### config.mk
export PLATFORM = asap7
export DESIGN_NAME = point_nd_store
export DESIGN_NICKNAME = d
export VERILOG_FILES = /design/src/rtl/point_nd_store.sv
export SDC_FILE = /design/constraint.sdc
export NUM_CORES = 1
export LEC_CHECK = 0
export BUFFER_PORTS_ARGS = -buffer_cell BUFx2_ASAP7_75t_R
export CELL_PAD_IN_SITES_DETAIL_PLACEMENT = 0
export CELL_PAD_IN_SITES_GLOBAL_PLACEMENT = 1
export CORE_AREA = 0.8 0.8 15.3 15.5
export CORNER = TC
export CTS_CLUSTER_SIZE = 12
export DETAILED_ROUTE_END_ITERATION = 10
export DIE_AREA = 0 0 16.1 16.3
export PLACE_DENSITY = 0.87
export SYNTH_ARGS = -nofsm -noshare
export SYNTH_HDL_FRONTEND = slang
export SYNTH_SLANG_ARGS = --single-unit
### constraint.sdc
# times in ps, capacitances in fF
create_clock -name clk -period 640 [get_ports clk]
set_input_delay 32 -clock clk [delete_from_list [all_inputs] [get_ports clk]]
set_output_delay 32 -clock clk [all_outputs]
set_load 1 [all_outputs]
### src/rtl/point_nd_store.sv
// Serially loaded N-dimensional point register with length check and serial replay.
// Optional L1-norm output is enabled by defining POINT_L1_NORM_EN.
module point_nd_store #(
  parameter int DIMENSION = 2,
  parameter int COORD_W   = 32
) (
  input  logic                          clk,
  input  logic                          rst_n,
  input  logic                          wr_valid,
  output logic                          wr_ready,
  input  logic signed [COORD_W-1:0]     wr_data,
  input  logic                          wr_last,
  input  logic                          rd_req,
  output logic                          rd_valid,
  output logic signed [COORD_W-1:0]     rd_data,
  output logic [3:0]                    rd_index,
  output logic                          rd_last,
  output logic [DIMENSION*COORD_W-1:0]  coords,
  output logic                          pt_valid,
  output logic                          len_err
`ifdef POINT_L1_NORM_EN
  ,
  output logic [COORD_W+3:0]            l1_norm,
  output logic                          l1_valid
`endif
);

  localparam int IDX_W = 5;
  localparam logic [IDX_W-1:0] DIM_I     = IDX_W'(DIMENSION);
  localparam logic [IDX_W-1:0] LAST_I    = IDX_W'(DIMENSION - 1);
  localparam logic [3:0]       RD_LAST_I = 4'(DIMENSION - 1);

  if (DIMENSION < 1 || DIMENSION > 16) begin : g_dim_chk
    $error("point_nd_store: DIMENSION must be in 1..16");
  end

  typedef enum logic {IDLE = 1'b0, READ = 1'b1} state_t;

  state_t                    state_q, state_d;
  logic signed [COORD_W-1:0] coord_q [DIMENSION];
  logic signed [COORD_W-1:0] coord_d [DIMENSION];
  logic [IDX_W-1:0]          wr_idx_q, wr_idx_d;
  logic                      ovf_q, ovf_d;
  logic                      pt_valid_q, pt_valid_d;
  logic                      len_err_q, len_err_d;
  logic                      rd_valid_q, rd_valid_d;
  logic                      rd_last_q, rd_last_d;
  logic [3:0]                rd_index_q, rd_index_d;
  logic signed [COORD_W-1:0] rd_data_q, rd_data_d;
  logic [3:0]                rd_nxt;
  logic                      wr_fire;

  always_comb begin
    state_d    = state_q;
    coord_d    = coord_q;
    wr_idx_d   = wr_idx_q;
    ovf_d      = ovf_q;
    pt_valid_d = pt_valid_q;
    len_err_d  = len_err_q;
    rd_valid_d = rd_valid_q;
    rd_last_d  = rd_last_q;
    rd_index_d = rd_index_q;
    rd_data_d  = rd_data_q;
    rd_nxt     = rd_index_q + 4'd1;
    wr_fire    = wr_valid && (state_q == IDLE);

    if (wr_fire) begin
      // index 0 with no overflow pending can only be the first beat of a point
      if (wr_idx_q == '0 && !ovf_q) begin
        pt_valid_d = 1'b0;
        len_err_d  = 1'b0;
      end
      if (wr_idx_q < DIM_I) begin
        for (int i = 0; i < DIMENSION; i++) begin
          if (wr_idx_q == IDX_W'(i)) coord_d[i] = wr_data;
        end
        wr_idx_d = wr_idx_q + 1'b1;
      end else begin
        ovf_d = 1'b1;
      end
      if (wr_last) begin
        wr_idx_d = '0;
        ovf_d    = 1'b0;
        if (!ovf_q && wr_idx_q == LAST_I) begin
          pt_valid_d = 1'b1;
          len_err_d  = 1'b0;
        end else begin
          pt_valid_d = 1'b0;
          len_err_d  = 1'b1;
        end
      end
    end

    case (state_q)
      IDLE: begin
        rd_valid_d = 1'b0;
        rd_last_d  = 1'b0;
        rd_index_d = '0;
        rd_data_d  = '0;
        // a coincident accepted write takes priority and the request is lost
        if (rd_req && pt_valid_q && !wr_fire) begin
          state_d    = READ;
          rd_valid_d = 1'b1;
          rd_index_d = '0;
          rd_data_d  = coord_q[0];
          rd_last_d  = (DIMENSION == 1);
        end
      end
      READ: begin
        if (rd_last_q) begin
          state_d    = IDLE;
          rd_valid_d = 1'b0;
          rd_last_d  = 1'b0;
          rd_index_d = '0;
          rd_data_d  = '0;
        end else begin
          rd_index_d = rd_nxt;
          rd_last_d  = (rd_nxt == RD_LAST_I);
          for (int i = 0; i < DIMENSION; i++) begin
            if (rd_nxt == 4'(i)) rd_data_d = coord_q[i];
          end
        end
      end
      default: state_d = IDLE;
    endcase
  end

  always_ff @(posedge clk or negedge rst_n) begin
    if (!rst_n) begin
      state_q    <= IDLE;
      for (int i = 0; i < DIMENSION; i++) coord_q[i] <= '0;
      wr_idx_q   <= '0;
      ovf_q      <= 1'b0;
      pt_valid_q <= 1'b0;
      len_err_q  <= 1'b0;
      rd_valid_q <= 1'b0;
      rd_last_q  <= 1'b0;
      rd_index_q <= '0;
      rd_data_q  <= '0;
    end else begin
      state_q    <= state_d;
      coord_q    <= coord_d;
      wr_idx_q   <= wr_idx_d;
      ovf_q      <= ovf_d;
      pt_valid_q <= pt_valid_d;
      len_err_q  <= len_err_d;
      rd_valid_q <= rd_valid_d;
      rd_last_q  <= rd_last_d;
      rd_index_q <= rd_index_d;
      rd_data_q  <= rd_data_d;
    end
  end

  always_comb begin
    coords = '0;
    for (int i = 0; i < DIMENSION; i++) coords[i*COORD_W +: COORD_W] = coord_q[i];
  end

  assign wr_ready = (state_q == IDLE);
  assign rd_valid = rd_valid_q;
  assign rd_data  = rd_data_q;
  assign rd_index = rd_index_q;
  assign rd_last  = rd_last_q;
  assign pt_valid = pt_valid_q;
  assign len_err  = len_err_q;

`ifdef POINT_L1_NORM_EN
  // magnitude is taken one bit wider so the most-negative value cannot overflow
  function automatic logic [COORD_W:0] abs_ext(input logic signed [COORD_W-1:0] v);
    logic signed [COORD_W:0] e;
    e = {v[COORD_W-1], v};
    return v[COORD_W-1] ? (COORD_W+1)'(-e) : (COORD_W+1)'(e);
  endfunction

  logic [COORD_W+3:0] l1_sum;
  logic [COORD_W+3:0] l1_norm_q, l1_norm_d;
  logic               l1_valid_q, l1_valid_d;
  logic               l1_pend_q, l1_pend_d;

  always_comb begin
    l1_sum = '0;
    for (int i = 0; i < DIMENSION; i++) l1_sum = l1_sum + (COORD_W+4)'(abs_ext(coord_q[i]));
    l1_pend_d  = wr_fire && wr_last && !ovf_q && (wr_idx_q == LAST_I);
    l1_norm_d  = l1_norm_q;
    l1_valid_d = l1_valid_q;
    if (l1_pend_q) begin
      l1_norm_d  = l1_sum;
      l1_valid_d = 1'b1;
    end
    if (!pt_valid_d || wr_fire) begin
      l1_norm_d  = '0;
      l1_valid_d = 1'b0;
    end
  end

  always_ff @(posedge clk or negedge rst_n) begin
    if (!rst_n) begin
      l1_norm_q  <= '0;
      l1_valid_q <= 1'b0;
      l1_pend_q  <= 1'b0;
    end else begin
      l1_norm_q  <= l1_norm_d;
      l1_valid_q <= l1_valid_d;
      l1_pend_q  <= l1_pend_d;
    end
  end

  assign l1_norm  = l1_norm_q;
  assign l1_valid = l1_valid_q;
`endif

endmodule

* After elaboration in Yosys (flattened, before gate mapping)
Cells that the tools add are included.
** Word-level totals
- Bits in registers :: 111
- Input port bits :: 37
- Output and inout port bits :: 105
- Word-level logic and storage cells :: 59
** Cells by class
- $add $sub $neg :: 2
- Order comparisons :: 1
- Equal/unequal tests :: 5
- Mux-type cells :: 23
- Bitwise operators :: 1
- Reduce and logical (&&, ||, !) cells :: 16
** Operators by type and width (count)
- 32-bit two-way mux :: 4
- 32-bit case mux with 2 select lines :: 1
- 1-bit two-way mux :: 11
- 5-bit two-way mux :: 2
- 4-bit case mux with 2 select lines :: 1
- 1-bit case mux with 2 select lines :: 3
- 2-bit AND reduction :: 3
- 3-bit AND reduction :: 2
- 5-bit by 1-bit adder with 5-bit output, second input constant :: 1
- 5-bit by 1-bit equality test with 1-bit output, second input constant :: 1
- 1-bit logical AND :: 5
- 5-bit zero test :: 1
- 5-bit by 2-bit < comparator with 1-bit output, second input constant :: 1
- 4-bit by 1-bit adder with 4-bit output, second input constant :: 1
- 4-bit by 1-bit equality test with 1-bit output, second input constant :: 1
- 4-bit zero test :: 1
- 4-bit two-way mux :: 1
- 4-bit by 1-bit != test with 1-bit output, second input constant :: 1
- 2-bit nonzero test :: 2
- 1-bit zero test :: 2
- 2-bit by 1-bit != test with 1-bit output, second input constant :: 1
- 2-bit != test, second input constant :: 1
- 1-bit inverter :: 1

* Logic depth before layout (Yosys ltp)
Gate-level depths: netlist (run 1).
- Depth in word-level cells :: 6
- Depth in mapped cells :: 6
- Depth with buffers taken out :: 4

* Least setup slack after synthesis (run 1)
No wires, ideal clock.
- Path kind :: register to register
- From :: register state_q
- To :: register rd_data_q[3] (netlist: rd_data[3])
- Library setup time :: 18.8 ps
- Arrival time :: 232.0 ps
- Data required time :: 621.2 ps
- Setup slack :: 389.2 ps
- Cell stages (with the launch flop) :: 7
- Buffers on the path :: 2
- Clock period less this slack :: 250.8 ps
- Cell sequence :: DFFASRHQNx1 -> INVx2 -> OR4x1 -> BUFx3 -> BUFx2 -> OAI22x1 -> OA22x2
** On the way
- Cells in the longest elaborated chain, start to end :: 6
- Elaborated cells on any way between the ends :: 7
- Those cells by class :: eq/ne: 1; mux: 2; bitwise: 1; reduce/logical: 3
** Ends and longest elaborated chain
- from (decl) :: line 39 : state_t state_q, state_d;
- from (signal assigned) :: line 141 : state_q <= state_d;
- 1-bit inverter
- 1-bit logical AND :: line 65 : wr_fire = wr_valid && (state_q == IDLE);
- 1-bit zero test :: line 101 : if (rd_req && pt_valid_q && !wr_fire) begin
- 1-bit logical AND :: line 101
- 32-bit two-way mux :: line 101
- 32-bit case mux with 2 select lines :: line 94 : case (state_q)
- to (signal assigned) :: line 150 : rd_data_q <= rd_data_d;
- to (decl) :: line 49 : logic signed [COORD_W-1:0] rd_data_q, rd_data_d;
Parallel ways exist; a longest one is shown, timed or not.
A chain may end at the register's enable or synchronous reset.

* Final worst setup path (run 1)
- From :: register state_q
- To :: register rd_data_q[26] (netlist: rd_data[26])
The elaborated chain is that of the path after synthesis.

==> run_results.csv, run 1 <==
group,metric,value,unit
status,outcome,"complete, no violations",
logic_synthesis,ys_ff_latch,111,
finish,layout-drive-gt1-share,39.88,%
placement,port_buffers,141,
critical_path,crit_buf_inv,2,
route,num_vias,6093,
critical_path,critPathRequiredTime,691,ps
clocking,htree_levels,3,
logic_synthesis,yosysWarnings,1,
critical_path,worstPathArrival,423,ps
critical_path,end_kind,"flip-flop",
critical_path,max_stage_delay,113,ps
critical_path,critPathKind,"flip-flop to flip-flop",
finish,seqCellArea,42.08,µm²
timing,slew_violations,0,
critical_path,r2r_cells,5,
logic_synthesis,yosysUniqueCellTypes,32,
grt,gr-total-overflow,0,
clocking,clk_path_buf_depth,2,
critical_path,path_depth,5,
logic_synthesis,syn_area_per_cell,0.1480,µm²
finish,multi_input_area,31.33,µm²
floorplanning,dieArea,262.4,µm²
floorplanning,rows,54,
placement,placedCellCount,881,
power,switchingPower,0.3996,mW
power,combPwrFrac,51.9,%
clocking,root_buffer,"BUFx4",
critical_path,cp_top_family,"simple AND/OR/NAND/NOR gates",
grt,grt_max_degree,66,
route,firstDrtPassIters,4,
route,wl_m3,837,µm
logic_synthesis,synth.largest_area_cell,"DFFASRHQNx1",
clocking,cts_tree,"built",
floorplanning,io_pins,142,
route,drt-total-wl,1.771,mm
timing,tns,0,ps
logic_synthesis,async_flop_share,100.0,%
critical_path,path_max_fanout,18,
power,peakVddDrop,2841,µV
timing,rsz0062_at_grt,"false",
finish,stdcell_count,963,
grt,grt_pass1_wl,2.841,mm
route,drtAntennaViolNets,0,
power,power.internal,0.5889,mW
clocking,cts.reportedPaths.clkPinSlew,32,ps
logic_synthesis,synth.area.top_cells,"DFFASRHQNx1 (51%), AO21x1 (6.6%), INVx1 (5.9%)",
timing,period_share,58.15,%
clocking,cts_setup_buffers,0,
placement,dp_slack,283.0,ps
timing,fmax,2.687,GHz
clocking,clock-sinks,111,
route,drc,0,
timing,finalCriticalPeriod,372.1,ps
timing,hold-worst-slack,4.725,ps
power,p_seq_share,37.4,%
floorplanning,core,211.0,µm²
finish,fillers,1139,
logic_synthesis,seq_area_frac_synth,51.04,%
timing,hold_violations,0,
logic_synthesis,synth_commonest_cells,"INVx1 (112), DFFASRHQNx1 (111), AO21x1 (62)",
floorplanning,initial_core_util,39.07,%
critical_path,critPathSlowestCell,"OR4x1",
grt,grt_pass1_vias,5755,
clocking,clkLatencyLatePin,68,ps
route,vias_per_cell,6.327,
critical_path,crit_chain,"INVx2 -> OR4x1 -> BUFx3 -> OAI22x1 -> OA22x2",
timing,fin_skew,5.999,ps
placement,placed_cell_area,97.02,µm²
finish,fin_area,103.4,µm²
finish,n_antenna_cell,0,
power,power.share.clock,10.7,%
logic_synthesis,synth_area,82.44,µm²
route,m4_length,207,µm
logic_synthesis,synth.most_common_cell,"INVx1",
logic_synthesis,synthCells,557,
route,wl_m2,670,µm
timing,worst_slew_pin_slew,249.3,ps
power,switching_share,40.42,%
placement,gp_congestion,0.5229,
timing,worst_slack,267.9,ps
route,wire_per_inst,1.839,µm
grt,grt_use_total,8.387,%
finish,fin_nets,887,
min_path,min_path_type,"primary input to asynchronous set/reset pin",
clocking,numCtsBuffers,9,
floorplanning,die_w,16.10,µm
route,drt_iter0_drc,163,
run,drv_cap,0,
placement,hpwlAfterDp,1.202,mm
logic_synthesis,synth_flop_cell,"DFFASRHQNx1",
critical_path,crit_path_start_kind,"flip-flop",
timing,finalSetupViolCount,0,
logic_synthesis,synth_top_area_share,51.04,%
floorplanning,die_y,16.30,µm
timing,relSlewSlack,22.09,%
power,p_leak,68.42,nW
finish,area_growth,25.47,%
power,power_density,9557,mW/mm²
==> worst reg2reg max path, stage delays in order (launching register included) <==
cell         delay (ps)
DFFASRHQNx1          74
INVx2                21
OR4x1               113
BUFx3                92
OAI22x1              27
OA22x2               28
==> sequential cells by signal, summed over array words and instances (netlist names) <==
signal	flops
len_err	1
rd_index	4
rd_data	32
pt_valid	1
ovf_q	1
rd_last	1
state_q	1
rd_valid	1
wr_idx_q	5
coords	64
==> stage by stage <==
| stage | util [%] | power (mW) |
|---|---|---|
| floorplan | - | 0.7790 |
| global placement | 45.98 | 0.8805 |
| detailed placement | 45.98 | 0.8835 |
| CTS | 48.98 | 0.9942 |
| global route | 49.02 | 1.034 |
| finish | 49.02 | 0.9885 |
==> what timing repair did <==
item                                    in CTS  in global routing
gates resized for setup                      0                  0
endpoints found under the hold margin      122                  6
hold buffers                                65                  1
endpoints found under the setup margin       0                  0
==> routing by layer <==
layer | GRT usage [%] | part of all wire [%]
M5 | 2.286 | 3.2
M2 | 19.32 | 38
M6 | 0 | 0
M7 | 0 | 0
M3 | 16.51 | 47
M4 | 3.140 | 12
==> layout by cell type, fill, tap and decap left out, drive strengths merged <==
| master | count |
|---|---|
| AND2 | 33 |
| AND3 | 7 |
| AND4 | 2 |
| AO21 | 62 |
| AO32 | 1 |
| AOI21 | 2 |
| AOI211 | 1 |
| AOI22 | 1 |
| BUF | 223 |
| DFFASRHQN | 111 |
| INV | 117 |
| NAND2 | 37 |
| NAND3 | 1 |
| NOR2 | 35 |
| NOR3 | 2 |
| OA21 | 7 |
| OA211 | 32 |
| OA22 | 32 |
| OAI21 | 1 |
| OAI22 | 32 |
| OR2 | 2 |
| OR4 | 1 |
| TIEHI | 111 |
| XNOR2 | 1 |
| XOR2 | 1 |
==> kinds of logic (layout without fill, tap and decap cells) <==
group	count (synthesis)	in the layout	synth area share, %
other cells	1	111	0.05306
simple gates	120	120	13.35
xor+xnor	2	2	0.3891
flops	111	111	51.04
compound gates	171	171	24.25
buf+inv	152	340	10.91
==> layout make-up <==
type                            count  share of cell area (%)
Inverter                          113                   4.793
Tap cell                          108                   3.045
Multi-Input combinational cell    293                   30.29
Tie cell                          111                   4.694
Sequential cell                   111                   40.68
Clock buffer                       12                   1.198
Clock inverter                      4                  0.3524
Timing Repair Buffer              211                   14.94
==> power groups by stage <==
stage          Sequential [mW]  Clock (mW)  Combinational [mW]
2_1_floorplan            0.365           0               0.414
3_3_place_gp             0.375           0               0.505
3_5_place_dp             0.376           0               0.507
4_1_cts                  0.370       0.108               0.517
5_1_grt                  0.375       0.115               0.544
6_report                 0.370       0.106               0.513
==> path summary, 6_finish.rpt <==
check / slack [ps] / end / startpoint
min: 5 / ovf_q / rst_n
min reg2reg: 56 / len_err / len_err
min in group clk: 6 / wr_idx_q[0] / wr_last
max: 268 / rd_data[26] / state_q
max reg2reg: 268 / rd_data[26] / state_q
max in group asynchronous: 441 / rd_data[20] / rst_n
Power figures use the tool's default switching activity.
==> inputs of run 2 (changes only) <==
Clock period 640 ps to 360 ps, I/O delays scaled along.
==> run 2 against run 1 <==
Worst hold slack lost 1.2 ps. Sequential power grew 77%. Clock power grew 110%. Wire length grew 1.4%. Largest cell class unchanged. Global-route usage grew 0.060 points. Maximum frequency grew 23%. Critical path type unchanged.
==> run_results.csv, run 2 (synthesized netlist as in run 1, its figures left out) <==
group,metric,value,unit
floorplanning,io_pins,142,
timing,fin_skew,5.007,ps
power,peakVddDrop,5657,µV
finish,final_common_cell,"BUFx2",
floorplanning,dieArea,262.4,µm²
min_path,whs_endpoint,"coords[18]",
clocking,cts_resized,0,
clocking,numCtsBuffers,9,
clocking,cts_tree,"built",
grt,grt_pass1_vias,5945,
route,drtAntennaViolNets,0,
grt,grt_use_total,8.447,%
critical_path,path_depth,5,
route,drt_iter0_drc,128,
finish,fin_nets,927,
critical_path,cp_top_family,"simple AND/OR/NAND/NOR gates",
route,num_vias,6288,
critical_path,end_kind,"flip-flop",
grt,gr-total-overflow,0,
floorplanning,initial_core_util,39.07,%
clocking,clkLatencyLatePin,68,ps
min_path,min_path_type,"primary input to flip-flop",
timing,tns,0,ps
finish,area_growth,29.91,%
clocking,postCtsHoldBufs,98,
critical_path,worstPathArrival,369,ps
power,p_leak,72.92,nW
clocking,htree_levels,3,
timing,rsz0062_at_grt,"false",
route,wire_per_inst,1.790,µm
timing,fmax,3.296,GHz
finish,n_antenna_cell,0,
grt,grt_max_degree,66,
critical_path,crit_path_start_kind,"flip-flop",
finish,layout-drive-gt1-share,42.57,%
timing,period_share,84.29,%
critical_path,startpoint,"wr_idx_q[4]",
route,vias_per_cell,6.269,
min_path,holdPathStages,4,
power,power_density,17390,mW/mm²
floorplanning,core,211.0,µm²
grt,grt_pass1_wl,2.873,mm
power,finalPower,1.862,mW
route,drc,0,
clocking,cts.reportedPaths.clkPinSlew,32,ps
critical_path,r2r_cells,5,
clocking,cts_setup_buffers,0,
min_path,hold_path_startpoint,"wr_data[18]",
critical_path,path_max_fanout,65,
placement,hpwlAfterDp,1.193,mm
route,firstDrtPassIters,4,
timing,finalCriticalPeriod,303.4,ps
timing,slew_violations,0,
finish,finalCoreUtilization,50.75,%
finish,largest_reg_flops,64,
finish,final_cell_mix,"BUFx2 (240), INVx1 (112), DFFASRHQNx1 (111), TIEHIx1 (111), AO21x1 (61)",
critical_path,max_stage_delay,89,ps
route,drt-total-wl,1.795,mm
critical_path,crit_buf_inv,1,
critical_path,r2r-end,"coords[43]",
floorplanning,rows,54,
clocking,clk_path_buf_depth,2,
critical_path,critPathSlowestCell,"AND3x4",
timing,relSlewSlack,47.27,%
critical_path,reg2reg_setup_slack,57,ps
run,drv_cap,0,
timing,finalSetupViolCount,0,
critical_path,critPathRequiredTime,425,ps
critical_path,crit_chain,"AND4x2 -> AND3x4 -> NOR2x1 -> AO21x1 -> BUFx2",
placement,gp_congestion,0.5275,
placement,port_buffers,141,
clocking,clock-sinks,111,
status,outcome,"complete, no violations",
critical_path,rr_startpoint,"wr_idx_q[4]",
timing,hold_violations,0,
floorplanning,die_w,16.10,µm
floorplanning,die_y,16.30,µm
critical_path,critPathKind,"flip-flop to flip-flop",
timing,worst_slew_pin_slew,168.7,ps
clocking,root_buffer,"BUFx4",
==> run 2: area by class of cell <==
class,instances,area [µm²]
clock buffer,13,1.735
clock inverter,3,0.3499
fill,1155,103.9
inverter,113,4.957
multi-input combinational,293,31.33
sequential,111,42.08
tap,108,3.149
tie,111,4.855
timing repair buffer,251,18.63
==> run 2: power breakdown <==
| group | leakage (nW) | total (mW) | internal, mW | switching [mW] |
|---|---|---|---|---|
| registers | 18.2 | 0.654 | 0.532 | 0.122 |
| logic | 52.0 | 0.982 | 0.499 | 0.483 |
| clock network | 2.76 | 0.226 | 0.0979 | 0.128 |
==> run 2: stage by stage <==
| step | setup slack (ps) | instances | hold WS (ps) | area, µm² |
|---|---|---|---|---|
| after floorplan | 109.2 | 667 | -3.163 | 87.25 |
| after global placement | 84.33 | 887 | 27.55 | 97.72 |
| after detailed placement | 82.42 | 887 | 27.40 | 97.72 |
| after CTS | 63.29 | 1001 | 0.1199 | 106.9 |
| after global routing | 46.53 | 1003 | 0.4989 | 107.1 |
| final | 56.56 | 1003 | 3.563 | 107.1 |
==> run 2: routing by layer <==
layer | wire [µm] | vias to the layer above | part of all wire, % | global-route usage (%)
M4 | 176 | 82 | 9.8 | 2.589
M5 | 56 | 0 | 3.1 | 2.521
M3 | 867 | 379 | 48 | 16.95
M2 | 695 | 3464 | 39 | 19.41
M6 | 0 | 0 | 0 | 0
M1 | - | 2363 | - | -
M7 | 0 | - | 0 | 0
==> run 2: tightest hold or removal path, cell delays in order <==
cell and delay, ps:
BUFx2 15, BUFx2 20, AND2x2 20, AO21x1 17
==> run 2: worst max-delay path by stage <==
stage | slack, ps | end
after detailed placement | 82 | coords[23]
final | 57 | coords[43]
after global routing | 47 | coords[43]
after CTS | 63 | coords[44]
after floorplan | 109 | rd_data[3]
after global placement | 84 | coords[23]
==> inputs of run 3 (changes only) <==
Settings changed: ABC_AREA from default to 1, CORE_AREA 0.8 0.8 15.3 15.5 to 0.8 0.8 16.8 17, DIE_AREA 0 0 16.1 16.3 to 0 0 17.6 17.8, PLACE_DENSITY 0.87 to 0.86.
Clock period 360 ps to 290 ps, I/O delays scaled along.
==> run 3 against run 2 <==
Count of clock-buffer cells in the layout shrank 3. Critical path depth stayed put. Cell area rose by 18%. Sequential power up 25%. Die area increased by 19%. Clock power up 6%. Worst setup slack worse by 43 ps. Critical path type unchanged. Largest power group unchanged. Highest routed layer unchanged.
==> run_results.csv, run 3 <==
group,metric,value,unit
route,vias_per_cell,6.382,
route,wire_per_inst,1.970,µm
logic_synthesis,synth_flop_cell,"DFFASRHQNx1",
route,wl_m2,832,µm
logic_synthesis,synth_top_area_share,41.65,%
clocking,htree_levels,3,
logic_synthesis,yosysWarnings,1,
logic_synthesis,async_flop_share,100.0,%
critical_path,crit_path_start_kind,"flip-flop",
logic_synthesis,synth_area,101.0,µm²
min_path,min_path_type,"primary input to flip-flop",
floorplanning,core,254.6,µm²
clocking,root_buffer,"BUFx4",
route,drtAntennaViolNets,0,
grt,grt_max_degree,61,
critical_path,end_kind,"flip-flop",
timing,slew_violations,0,
clocking,clock-sinks,111,
logic_synthesis,yosysUniqueCellTypes,27,
finish,final_common_cell,"BUFx2",
timing,finalCriticalPeriod,276.3,ps
power,peakVddDrop,5883,µV
critical_path,worstPathArrival,324,ps
power,power_density,18680,mW/mm²
power,p_leak,86.87,nW
logic_synthesis,ys_ff_latch,111,
logic_synthesis,seq_area_frac_synth,41.65,%
grt,grt_pass1_vias,7200,
timing,rsz0062_at_grt,"false",
route,m4_length,228,µm
clocking,cts_resized,0,
critical_path,reg2reg_setup_slack,14,ps
route,wl_m3,1.184,mm
logic_synthesis,synthCells,703,
clocking,clkLatencyLatePin,70,ps
finish,area_growth,25.20,%
timing,fmax,3.620,GHz
floorplanning,rows,59,
timing,worst_slew_pin_slew,158.5,ps
route,num_vias,7486,
critical_path,r2r_cells,5,
timing,period_share,95.26,%
timing,tns,0,ps
finish,layout-drive-gt1-share,30.90,%
finish,n_antenna_cell,0,
critical_path,max_stage_delay,86,ps
timing,hold_violations,0,
critical_path,path_max_fanout,15,
floorplanning,die_w,17.60,µm
critical_path,critPathSlowestCell,"DFFASRHQNx1",
clocking,cts.reportedPaths.clkPinSlew,33,ps
clocking,numCtsBuffers,9,
route,firstDrtPassIters,4,
logic_synthesis,syn_area_per_cell,0.1437,µm²
min_path,holdPathStages,5,
critical_path,crit_chain,"NAND2x2 -> OAI21x1 -> BUFx3 -> NOR3x1 -> AOI21x1",
logic_synthesis,synth_commonest_cells,"INVx1 (138), DFFASRHQNx1 (111), OAI21x1 (100)",
grt,grt_pass1_wl,3.711,mm
placement,gp_congestion,0.5539,
finish,final_cell_mix,"BUFx2 (246), INVx1 (138), DFFASRHQNx1 (111), TIEHIx1 (111), OAI21x1 (100)",
floorplanning,io_pins,142,
clocking,clk_path_buf_depth,2,
grt,grt_use_total,9.292,%
route,drt_iter0_drc,106,
floorplanning,initial_core_util,39.68,%
critical_path,critPathKind,"flip-flop to flip-flop",
floorplanning,dieArea,313.3,µm²
logic_synthesis,synth.area.top_cells,"DFFASRHQNx1 (42%), OAI21x1 (12%), AOI21x1 (11%)",
grt,gr-total-overflow,0,
logic_synthesis,synth.largest_area_cell,"DFFASRHQNx1",
route,drc,0,
timing,relSlewSlack,50.48,%
run,drv_cap,0,
finish,finalCoreUtilization,49.68,%
logic_synthesis,synth.most_common_cell,"INVx1",
floorplanning,die_y,17.80,µm
timing,fin_skew,7.071,ps
clocking,cts_tree,"built",
finish,largest_reg_flops,64,
timing,finalSetupViolCount,0,
placement,hpwlAfterDp,1.634,mm
critical_path,critPathRequiredTime,338,ps
finish,fin_nets,1087,
finish,fillers,1320,
route,drt-total-wl,2.311,mm
placement,port_buffers,141,
status,outcome,"complete, no violations",
## run 3: cell types whose count changed after synthesis, sizes merged, moves of 9 or more
cell   delta
AND2     -30
AO21     -28
AOI21    +97
BUF      +11
INV      +30
NAND2     +9
NOR3     +63
OA211    -32
OA22     -32
OAI21    +99
OAI22    -32
## run 3: final timing paths
path                                  start         end
worst max-delay path            rd_index[0]  rd_data[3]
worst min-delay path               wr_valid     state_q
worst max register to register  rd_index[0]  rd_data[3]
worst min register to register     rd_valid    rd_valid
max in group asynchronous             rst_n  coords[44]
min in group asynchronous             rst_n  coords[38]
## run 3: cell type report
cell class                 instances  area, µm²  share of cell area (%)
timing repair buffer             276      21.27                   16.82
clock inverter                     6      1.006                  0.7953
sequential                       111      42.08                   33.26
inverter                         143      6.401                   5.060
multi-input combinational        398      46.45                   36.72
tie                              111      4.855                   3.838
clock buffer                      10     0.9914                  0.7838
tap                              118      3.441                   2.720
## run 3: stage by stage
stage / area [µm²] / hold WS (ps) / setup slack (ps) / total power [mW] / cells
floorplan: 105.9 / -6.663 / 41.60 / 1.828 / 813
global placement: 116.8 / 24.17 / 17.34 / 2.106 / 1051
detailed placement: 116.8 / 24.49 / 13.91 / 2.115 / 1051
CTS: 126.4 / 2.319 / 11.44 / 2.371 / 1172
global route: 126.5 / 4.465 / 1.646 / 2.467 / 1173
finish: 126.5 / 6.177 / 13.74 / 2.363 / 1173
## run 3: power breakdown
part	total [mW]	switching [mW]	internal, mW
sequential	0.817	0.166	0.651
combinational	1.31	0.791	0.516
clock	0.240	0.166	0.0734
## run 3: worst max-delay path, delay by kind of cell, from the launching register on
family	cells	cell delay [ps]
and+or+nand+nor	2	56
DFF	1	86
AOI/OAI and AO/OA	2	55
buffers and inverters	1	53
## run 3: cell families (layout without fill, tap and decap cells)
family | after synthesis | count (layout) | synth area share (%)
other | 1 | 111 | 0.04329
AO/OA/AOI/OAI | 234 | 234 | 26.12
AND/OR/NAND/NOR | 164 | 164 | 19.86
buffers and inverters | 193 | 435 | 12.34
flip-flops | 111 | 111 | 41.65
## run 3: what timing repair did
action | CTS | global route
hold endpoints to repair | 105 | 0
hold buffers | 105 | 0
endpoints found under the setup margin | 0 | 1
setup buffers | 0 | 1
## run 3: per-layer routing
| layer | global-route usage [%] | share of wire (%) | vias up |
|---|---|---|---|
| M1 | - | - | 2805 |
| M2 | 21.53 | 36 | 4102 |
| M3 | 19.57 | 51 | 481 |
| M4 | 2.194 | 9.9 | 98 |
| M5 | 2.020 | 2.9 | 0 |
| M6 | 0 | 0 | 0 |
| M7 | 0 | 0 | - |
